File: config.mk
export PLATFORM = asap7
export DESIGN_NAME = mem_addr_arbiter
export DESIGN_NICKNAME = d
export VERILOG_FILES = /design/src/rtl/mem_addr_arbiter_pkg.sv /design/src/rtl/mem_addr_arbiter_rr_pick.sv /design/src/rtl/mem_addr_arbiter.sv
export SDC_FILE = /design/constraint.sdc
export NUM_CORES = 1
export LEC_CHECK = 0
export ABC_AREA = 1
export BUFFER_PORTS_ARGS = -buffer_cell BUFx4_ASAP7_75t_R
export CORE_AREA = 1 1 13.1 13.3
export CORNER = TC
export DETAILED_ROUTE_END_ITERATION = 12
export DIE_AREA = 0 0 14.1 14.3
export PLACE_DENSITY = 0.89
export SETUP_SLACK_MARGIN = 50.0
export SLEW_MARGIN = 10
export SYNTH_ARGS = -nofsm -noshare
export SYNTH_HDL_FRONTEND = slang
export SYNTH_SLANG_ARGS = --single-unit
export TNS_END_PERCENT = 50
File: constraint.sdc
# times in ps, capacitances in fF
create_clock -name clk -period 450 [get_ports clk]
set_input_delay 67.5 -clock clk [delete_from_list [all_inputs] [get_ports clk]]
set_output_delay 67.5 -clock clk [all_outputs]
set_load 0.5 [all_outputs]
File: src/rtl/mem_addr_arbiter_pkg.sv
// Shared types and constants for the memory address arbiter.
// Holds the FSM state type, default sizing and the pointer width helper.
package mem_addr_arbiter_pkg;

    typedef enum logic {
        IDLE = 1'b0,
        BUSY = 1'b1
    } arbState_e;

    localparam int DEFAULT_N_CH  = 4;
    localparam int DEFAULT_WIDTH = 32;

    // A single-channel index still needs one bit to stay a legal vector.
    function automatic int ptrWidth(input int nCh);
        return (nCh > 1) ? $clog2(nCh) : 1;
    endfunction

endpackage

File: src/rtl/mem_addr_arbiter_rr_pick.sv
// Combinational round-robin picker: the first unmasked request at or after
// the pointer wins, with the search wrapping from the last channel to 0.
module rr_pick
    import mem_addr_arbiter_pkg::*;
#(
    parameter int N_CH  = DEFAULT_N_CH,
    parameter int PTR_W = ptrWidth(N_CH)
) (
    input  logic [N_CH-1:0]  request_i,
    input  logic [N_CH-1:0]  mask_i,
    input  logic [PTR_W-1:0] pointer_i,
    output logic [N_CH-1:0]  winner_o,
    output logic             valid_o
);

    always_comb begin
        logic [PTR_W:0]   sum;
        logic [PTR_W-1:0] idx;
        winner_o = '0;
        valid_o  = 1'b0;
        sum      = '0;
        idx      = '0;
        for (int k = 0; k < N_CH; k++) begin
            // The pointer is always below N_CH, so one subtraction wraps it.
            sum = {1'b0, pointer_i} + (PTR_W+1)'(k);
            if (sum >= (PTR_W+1)'(N_CH)) begin
                sum = sum - (PTR_W+1)'(N_CH);
            end
            idx = sum[PTR_W-1:0];
            if (!valid_o && request_i[idx] && !mask_i[idx]) begin
                winner_o[idx] = 1'b1;
                valid_o       = 1'b1;
            end
        end
    end

endmodule

File: src/rtl/mem_addr_arbiter.sv
// Round-robin address arbiter: picks one channel, presents its address to
// memory until accepted, then hands over to the next winner with no bubble.
module mem_addr_arbiter
    import mem_addr_arbiter_pkg::*;
#(
    parameter int N_CH  = DEFAULT_N_CH,
    parameter int WIDTH = DEFAULT_WIDTH
) (
    input  logic                    clk,
    input  logic                    reset_n,
    input  logic [N_CH-1:0]         req_i,
    input  logic [N_CH*WIDTH-1:0]   addr_i,
    input  logic                    force_en,
    // One bit wider than a channel index so out-of-range selects are expressible.
    input  logic [ptrWidth(N_CH):0] force_sel,
    output logic [WIDTH-1:0]        mem_addr_o,
    output logic                    mem_valid_o,
    input  logic                    mem_ready_i,
    output logic [N_CH-1:0]         grant_o,
    output logic [N_CH-1:0]         done_o
);

    localparam int PTR_W = ptrWidth(N_CH);

    arbState_e        state_q, state_d;
    logic [PTR_W-1:0] ptr_q, ptr_d;
    logic [WIDTH-1:0] memAddr_q, memAddr_d;
    logic [N_CH-1:0]  grant_q, grant_d;
    logic             forced_q, forced_d;

    logic [N_CH-1:0]  pickReq;
    logic [N_CH-1:0]  pickMask;
    logic [N_CH-1:0]  pickWinner;
    logic             pickValid;
    logic [PTR_W-1:0] grantIdx;
    logic [PTR_W-1:0] nextPtr;
    logic [WIDTH-1:0] winAddr;
    logic             fire;

    assign fire        = (state_q == BUSY) && mem_ready_i;
    assign mem_addr_o  = memAddr_q;
    assign mem_valid_o = (state_q == BUSY);
    assign grant_o     = grant_q;
    assign done_o      = fire ? grant_q : '0;

    // Forced mode replaces the request vector by a one-hot of force_sel.
    always_comb begin
        pickReq = req_i;
        if (force_en) begin
            pickReq = '0;
            if (force_sel < (PTR_W+1)'(N_CH)) begin
                pickReq[force_sel[PTR_W-1:0]] = 1'b1;
            end
        end
    end

    always_comb begin
        grantIdx = '0;
        winAddr  = '0;
        for (int k = 0; k < N_CH; k++) begin
            if (grant_q[k]) begin
                grantIdx = PTR_W'(k);
            end
            if (pickWinner[k]) begin
                winAddr = addr_i[k*WIDTH +: WIDTH];
            end
        end
        nextPtr = (grantIdx == PTR_W'(N_CH-1)) ? '0 : grantIdx + 1'b1;
    end

    rr_pick #(
        .N_CH  (N_CH),
        .PTR_W (PTR_W)
    ) u_rr_pick (
        .request_i (pickReq),
        .mask_i    (pickMask),
        .pointer_i (ptr_d),
        .winner_o  (pickWinner),
        .valid_o   (pickValid)
    );

    always_comb begin
        state_d   = state_q;
        ptr_d     = ptr_q;
        memAddr_d = memAddr_q;
        grant_d   = grant_q;
        forced_d  = forced_q;
        pickMask  = '0;
        case (state_q)
            IDLE: begin
                if (pickValid) begin
                    state_d   = BUSY;
                    grant_d   = pickWinner;
                    memAddr_d = winAddr;
                    forced_d  = force_en;
                end
            end
            BUSY: begin
                if (mem_ready_i) begin
                    // Completing channel cannot win the back-to-back slot.
                    pickMask = grant_q;
                    if (!forced_q) begin
                        ptr_d = nextPtr;
                    end
                    if (pickValid) begin
                        grant_d   = pickWinner;
                        memAddr_d = winAddr;
                        forced_d  = force_en;
                    end else begin
                        state_d  = IDLE;
                        grant_d  = '0;
                        forced_d = 1'b0;
                    end
                end
            end
            default: state_d = IDLE;
        endcase
    end

    always_ff @(posedge clk or negedge reset_n) begin
        if (!reset_n) begin
            state_q   <= IDLE;
            ptr_q     <= '0;
            memAddr_q <= '0;
            grant_q   <= '0;
            forced_q  <= 1'b0;
        end else begin
            state_q   <= state_d;
            ptr_q     <= ptr_d;
            memAddr_q <= memAddr_d;
            grant_q   <= grant_d;
            forced_q  <= forced_d;
        end
    end

endmodule

==> results of run 1 <==
## power groups by stage
stage,Clock (mW),Sequential [mW],Combinational [mW]
after floorplan,0,0.230,1.10
after global placement,0,0.235,1.28
after detailed placement,0,0.236,1.29
after CTS,0.0668,0.233,1.40
after global routing,0.0704,0.236,1.50
final,0.0668,0.233,1.43
## metal layers
metal  share of wire, %  global-route usage [%]  wire (µm)  vias to the layer above
M1                    -                       -          -                     2300
M2                   33                    24.3        590                     3047
M3                   48                    21.2        845                      429
M4                   12                    3.12        219                      110
M5                  6.6                    4.39        116                        0
M6                    0                       0          0                        0
M7                    0                       0          0                        -
## Yosys cell counts
cell and instances:
AND3x1 2, NOR2x2 14, BUFx2 2, BUFx4 1, BUFx12f 7, OA21x2 4
NAND2x2 11, TIEHIx1 1, BUFx3 4, AND2x2 40, BUFx12 3, INVx2 4
BUFx8 1, AO22x1 1, NAND3x1 3, NOR3x1 33, XOR2x2 2, NOR2x1 25
OAI21x1 42, INVx1 131, INVx3 2, NAND2x1 54, NAND3x2 2, OAI22x1 1
DFFASRHQNx1 40, AO21x1 2, AOI22x1 1, INVx6 1, BUFx6f 7, AOI21x1 146
BUFx10 1
## area by class of cell
| cell class | count | share of cell area, % |
|---|---|---|
| clock buffers | 7 | 0.813 |
| repair buffers | 233 | 25.8 |
| inverters | 138 | 6.49 |
| well taps | 90 | 2.71 |
| tie cells | 40 | 1.81 |
| flip-flops and latches | 40 | 15.7 |
| multi-input cells | 384 | 46.7 |
## worst reg2reg max path: cells and delay by family (launching register included)
kind | cells | stage delay, ps
buffers and inverters | 3 | 69
and+or+nand+nor | 9 | 174
DFF | 1 | 84
AOI/OAI and AO/OA | 2 | 43
xor gates and xnor gates | 1 | 47
## sequential cells by signal, indices dropped and copies added (netlist names)
| register | cells |
|---|---|
| mem_addr_o | 32 |
| ptr_q | 2 |
| mem_valid_o | 1 |
| forced_q | 1 |
| grant_o | 4 |
## cells by family (layout without fill, tap and decap cells)
family / Yosys count / count (layout) / share of synthesized area, %
AOI/OAI and AO/OA: 197 / 197 / 32.9
and+or+nand+nor: 184 / 185 / 29.5
buffers and inverters: 164 / 378 / 15.4
DFF: 40 / 40 / 21.7
xor gates and xnor gates: 2 / 2 / 0.459
other: 1 / 40 / 0.0627
## metrics by stage
stage | instance area (µm²) | hold slack, ps | utilization [%]
after floorplan | 71.5 | 46.3 | -
after global placement | 91.7 | 70.4 | 62.7
after detailed placement | 91.7 | 70.7 | 62.7
after CTS | 95.7 | 26.1 | 65.4
after global routing | 96.9 | 21.8 | 66.2
final | 96.9 | 20.4 | 66.2
## what timing repair did
| action | CTS | global route |
|---|---|---|
| endpoints found under the setup margin | 37 | 37 |
| setup buffers | 6 | 5 |
| pin swaps | 13 | 39 |
| gates cloned | 7 | 2 |
| gates resized for setup | 50 | 10 |
## placed cells by master (no fill, tap or decap), types with 2 or more instances in the layout
master	count
AND2x2	39
AND3x1	2
AOI21x1	146
BUFx10	3
BUFx12f	2
BUFx3	25
BUFx4	184
BUFx4f	2
BUFx6f	23
DFFASRHQNx1	40
INVx1	129
INVx2	6
NAND2x1	44
NAND2x2	21
NAND3x1	3
NAND3x2	2
NOR2x1	23
NOR2x2	17
NOR3x1	29
NOR3x2	4
OA21x2	4
OAI21x1	42
TIEHIx1	40
XOR2x2	2
## path summary, 6_finish.rpt
| check | end | start | depth (start not counted) | slack (ps) |
|---|---|---|---|---|
| max | mem_addr_o[27]$_DFFE_PN0P_ | mem_valid_o$_DFF_PN0_ | 15 | 15 |
| max reg2reg | mem_addr_o[27]$_DFFE_PN0P_ | mem_valid_o$_DFF_PN0_ | 15 | 15 |
| min in group clk | mem_addr_o[13]$_DFFE_PN0P_ | addr_i[45] | 3 | 36 |
| min | mem_addr_o[26]$_DFFE_PN0P_ | reset_n | 1 | 20 |
| min reg2reg | mem_addr_o[5]$_DFFE_PN0P_ | mem_addr_o[5]$_DFFE_PN0P_ | 2 | 70 |
| max in group asynchronous | grant_o[1]$_DFFE_PN0P_ | reset_n | 1 | 394 |
==> results.cfg, run 1 <==
[power]
total_power_mw = 1.73
power.switching_uw = 882
seq_power_share_pct = 13.5
p_sw_share_pct = 50.9
irDropWorstVdd_mv = 5.31
intPower_uw = 850
p_leak_nw = 81.2
power_density_mw_per_mm2 = 17900
clockPowerShare_pct = 3.9
share_comb_of_total_power_pct = 82.7

[drt]
drt-initial-drc-count = 71
routedWlPerCell_um = 1.90
drt_pass1_iterations = 3
remaining_drc_errors = 0
vias_per_cell = 6.32
num_vias = 5886
drt_wl_total_um = 1770
postRouteAntennaNets = 0

[setup_path]
cp_slowest_cell = DFFASRHQNx1
worst-setup-path-type = reg -> reg
critPathMaxFanout = 13
path_cells = INVx6, NAND3x2, BUFx6f, NOR2x2, NOR2x2, XOR2x2, NAND2x2, NAND2x2, NAND3x2, NOR2x2, NAND2x2, BUFx12f, AOI21x1, NOR3x1, AOI21x1
worstPathRequired_ps = 489
worst-path-buf-inv = 3
cpPeakStageDelay_ps = 84
arrival_ps = 475
crit_family = simple AND/OR/NAND/NOR gates
setup.worst_path.start_class = flop
cp-end-kind = flop

[timing]
fin_crit_sh_pct = 96.7
fin_tns_setup_ps = 0
worst_pin_slew_ps = 116
finClkSkew_ps = 4.36
finalMaxSlewViolations = 0
period_needed_ps = 435
worst_slack_ps = 14.7
hold_viol = 0
fmax_ghz = 2.30
setup_viol = 0
relSlewSlack_pct = 63.9
rsz0062_at_grt = yes

[grt]
grt_pass1_wl_um = 2800
grt_pass1_vias = 5745
grt_use_total_pct = 10.9
grt_overflow_total = 0
grt_max_degree = 41

[run_status]
outcome = finished, final reports clean

[die]
initial_core_util_pct = 47.7
die_area_um2 = 202
core_region_area_um2 = 146
io_pins = 180
core.rowCount = 45
fp.dieH_um = 14.3
die_w_um = 14.1

[cts]
clkSinkCount = 40
h-tree-depth = 2
postCtsHoldBufs = 0
cts.clk_slew.worst_paths_ps = 26
cts_tree = built
cts_buffers = 5
cts-root-buf = BUFx4
clk_latency_ps = 58
clock_path_buffers = 2

[layout]
register_area_um2 = 15.2
fin_nets = 981
drive_gt1_share_pct = 40.4
antenna_cells = 0
fill_cells = 739
multi_input_area_um2 = 45.3
area_growth_pct = 38.8
stdcell_count = 932

[placed_design]
hpwl_um = 1390
portBuffers = 179
dp_cells = 905
gp_congestion = 0.592
pre_cts_slack_ps = -18.6

[yosys]
synth_top_area_share_pct = 24.4
syn_area_um2 = 69.8
synth.area.top_cells = AOI21x1 24%, DFFASRHQNx1 22%, INVx1 8.2%, NOR3x1 7.6%, OAI21x1 7.0%
synth_warnings = 1
synth_cell_types = 31
yosys.area.top_type = AOI21x1
synth-seq-cells = 40
avgSynthCellArea_um2 = 0.119
synth_cells = 588
seq_area_frac_synth_pct = 21.7

[worst_hold_path]
hp-class = in -> async

[job]
cap_viol_max_count = 0
Power figures use the tool's default switching activity.
==> inputs of run 2 (changes only) <==
--- a/config.mk
+++ b/config.mk
@@ -11,7 +11,7 @@
 export CORNER = TC
 export DETAILED_ROUTE_END_ITERATION = 12
 export DIE_AREA = 0 0 14.1 14.3
-export PLACE_DENSITY = 0.89
+export PLACE_DENSITY_LB_ADDON = 0.3
 export SETUP_SLACK_MARGIN = 50.0
 export SLEW_MARGIN = 10
 export SYNTH_ARGS = -nofsm -noshare
==> results.cfg, run 2 (synthesis results as in run 1) <==
[run_status]
outcome = finished, final reports clean

[setup_path]
cp-end-kind = flop
arrival_ps = 471
worstPathRequired_ps = 489
setup.worst_path.start_class = flop
critPathMaxFanout = 8
path_cells = INVx6, NAND3x2, BUFx6f, NOR2x2, NOR2x2, XOR2x2, NAND2x2, NAND2x2, NAND3x2, NOR2x2, BUFx6f, NAND2x2, BUFx6f, AOI21x1, NOR3x1, AOI21x1
cpPeakStageDelay_ps = 83
cp_slowest_cell = DFFASRHQNx1
worst-setup-path-type = reg -> reg

[power]
irDropWorstVdd_mv = 6.27
intPower_uw = 870
p_sw_share_pct = 50.1
share_comb_of_total_power_pct = 81.8
p_leak_nw = 81.8
seq_power_share_pct = 13.4
total_power_mw = 1.75
power.switching_uw = 876
power_density_mw_per_mm2 = 18000
clockPowerShare_pct = 4.7

[timing]
period_needed_ps = 432
finalMaxSlewViolations = 0
hold_ws_ps = 21.8
hold_viol = 0
worst_pin_slew_ps = 109
setup_viol = 0
relSlewSlack_pct = 66.0
fin_crit_sh_pct = 95.9
rsz0062_at_grt = yes
fmax_ghz = 2.32
finClkSkew_ps = 3.80

[layout]
register_area_um2 = 15.2
drive_gt1_share_pct = 40.0
fill_cells = 767
fin_nets = 984
mostFrequentLayoutCells = 185 x BUFx4, 146 x AOI21x1, 131 x INVx1, 46 x NAND2x1, 42 x OAI21x1
layout_commonest_cell = BUFx4
area_growth_pct = 39.3
multi_input_area_um2 = 45.1
antenna_cells = 0
largest_register_ffs = 32
stdcell_count = 936

[cts]
postCtsHoldBufs = 0
clk_latency_ps = 57
cts-root-buf = BUFx4
cts_buffers = 5
h-tree-depth = 2
clock_path_buffers = 2
cts_tree = built
clkSinkCount = 40
cts.clk_slew.worst_paths_ps = 25

[drt]
postRouteAntennaNets = 0
drt_pass1_iterations = 4
drt-initial-drc-count = 60
remaining_drc_errors = 0
wl_m3_um = 887
wl_m4_um = 184
drt_wl_total_um = 1780
drt-m2-wl_um = 625
num_vias = 5819
vias_per_cell = 6.22
routedWlPerCell_um = 1.90

[grt]
grt_pass1_vias = 5883
grt_use_total_pct = 11.0
grt_max_degree = 41
grt_pass1_wl_um = 2860
grt_overflow_total = 0

[die]
fp.dieH_um = 14.3
io_pins = 180
initial_core_util_pct = 47.7
die_area_um2 = 202
core.rowCount = 45
die_w_um = 14.1
core_region_area_um2 = 146

[placed_design]
portBuffers = 179
dp_cells = 911
hpwl_um = 1450
gp_congestion = 0.586

[job]
cap_viol_max_count = 0

[worst_hold_path]
hp-class = in -> async
==> run 2: cell types whose count changed in the layout (fill, tap and decap cells not counted), sizes merged <==
cell	previous run	this run
NAND2	65	66
AND2	40	41
BUF	240	243
NOR2	40	39
==> run 2: final cells by class <==
type | instances | area share (%)
timing repair buffer | 235 | 26.0
sequential | 40 | 15.6
tie | 40 | 1.80
clock buffer | 8 | 1.12
inverter | 138 | 6.45
multi-input combinational | 385 | 46.3
tap | 90 | 2.70
==> run 2: worst max-delay path, delay by kind of cell (launching register included) <==
kind                      cells  cell delay [ps]
and+or+nand+nor               9              149
DFF                           1               83
xor gates and xnor gates      1               47
AOI/OAI and AO/OA             2               30
buffers and inverters         4               96
==> run 2: power by group through the flow <==
stage,logic [mW],registers [mW],clock network (mW)
after floorplan,1.10,0.230,0
final,1.43,0.235,0.0828
after detailed placement,1.30,0.238,0
after global placement,1.29,0.237,0
after global routing,1.49,0.238,0.0869
after CTS,1.42,0.235,0.0832
==> run 2: layer usage <==
layer	vias up	track usage (%)	share of wire [%]
M7	-	0	0
M2	3040	24.4	35
M1	2309	-	-
M4	89	2.12	10
M3	381	22.9	50
M5	0	3.50	4.8
M6	0	0	0
==> run 2: final timing paths <==
| path | start | endpoint | slack [ps] | depth (start not counted) |
|---|---|---|---|---|
| max | mem_valid_o$_DFF_PN0_ | mem_addr_o[25]$_DFFE_PN0P_ | 18 | 16 |
| min | reset_n | mem_addr_o[22]$_DFFE_PN0P_ | 22 | 1 |
| max reg2reg | mem_valid_o$_DFF_PN0_ | mem_addr_o[25]$_DFFE_PN0P_ | 18 | 16 |
| min reg2reg | mem_addr_o[21]$_DFFE_PN0P_ | mem_addr_o[21]$_DFFE_PN0P_ | 70 | 2 |
| max in group asynchronous | reset_n | grant_o[3]$_DFFE_PN0P_ | 396 | 1 |
| min in group clk | addr_i[62] | mem_addr_o[30]$_DFFE_PN0P_ | 35 | 3 |
==> run 2: what timing repair did <==
action / in CTS / in global routing
hold endpoints to repair: 0 / 0
pin swaps: 36 / 16
endpoints found under the setup margin: 37 / 37
setup buffers: 8 / 3
cloned: 6 / 0
gates resized for setup: 38 / 4
==> run 2: through the flow <==
stage               util [%]  cell area, µm²  setup TNS (ps)  setup slack, ps
floorplan                  -            71.5               0             24.9
finish                  66.5            97.2               0             18.4
global placement        63.0            92.2               0             3.82
CTS                     66.2            96.8               0             22.8
global route            66.5            97.2               0             3.77
detailed placement      63.0            92.2           -1.68            -1.30
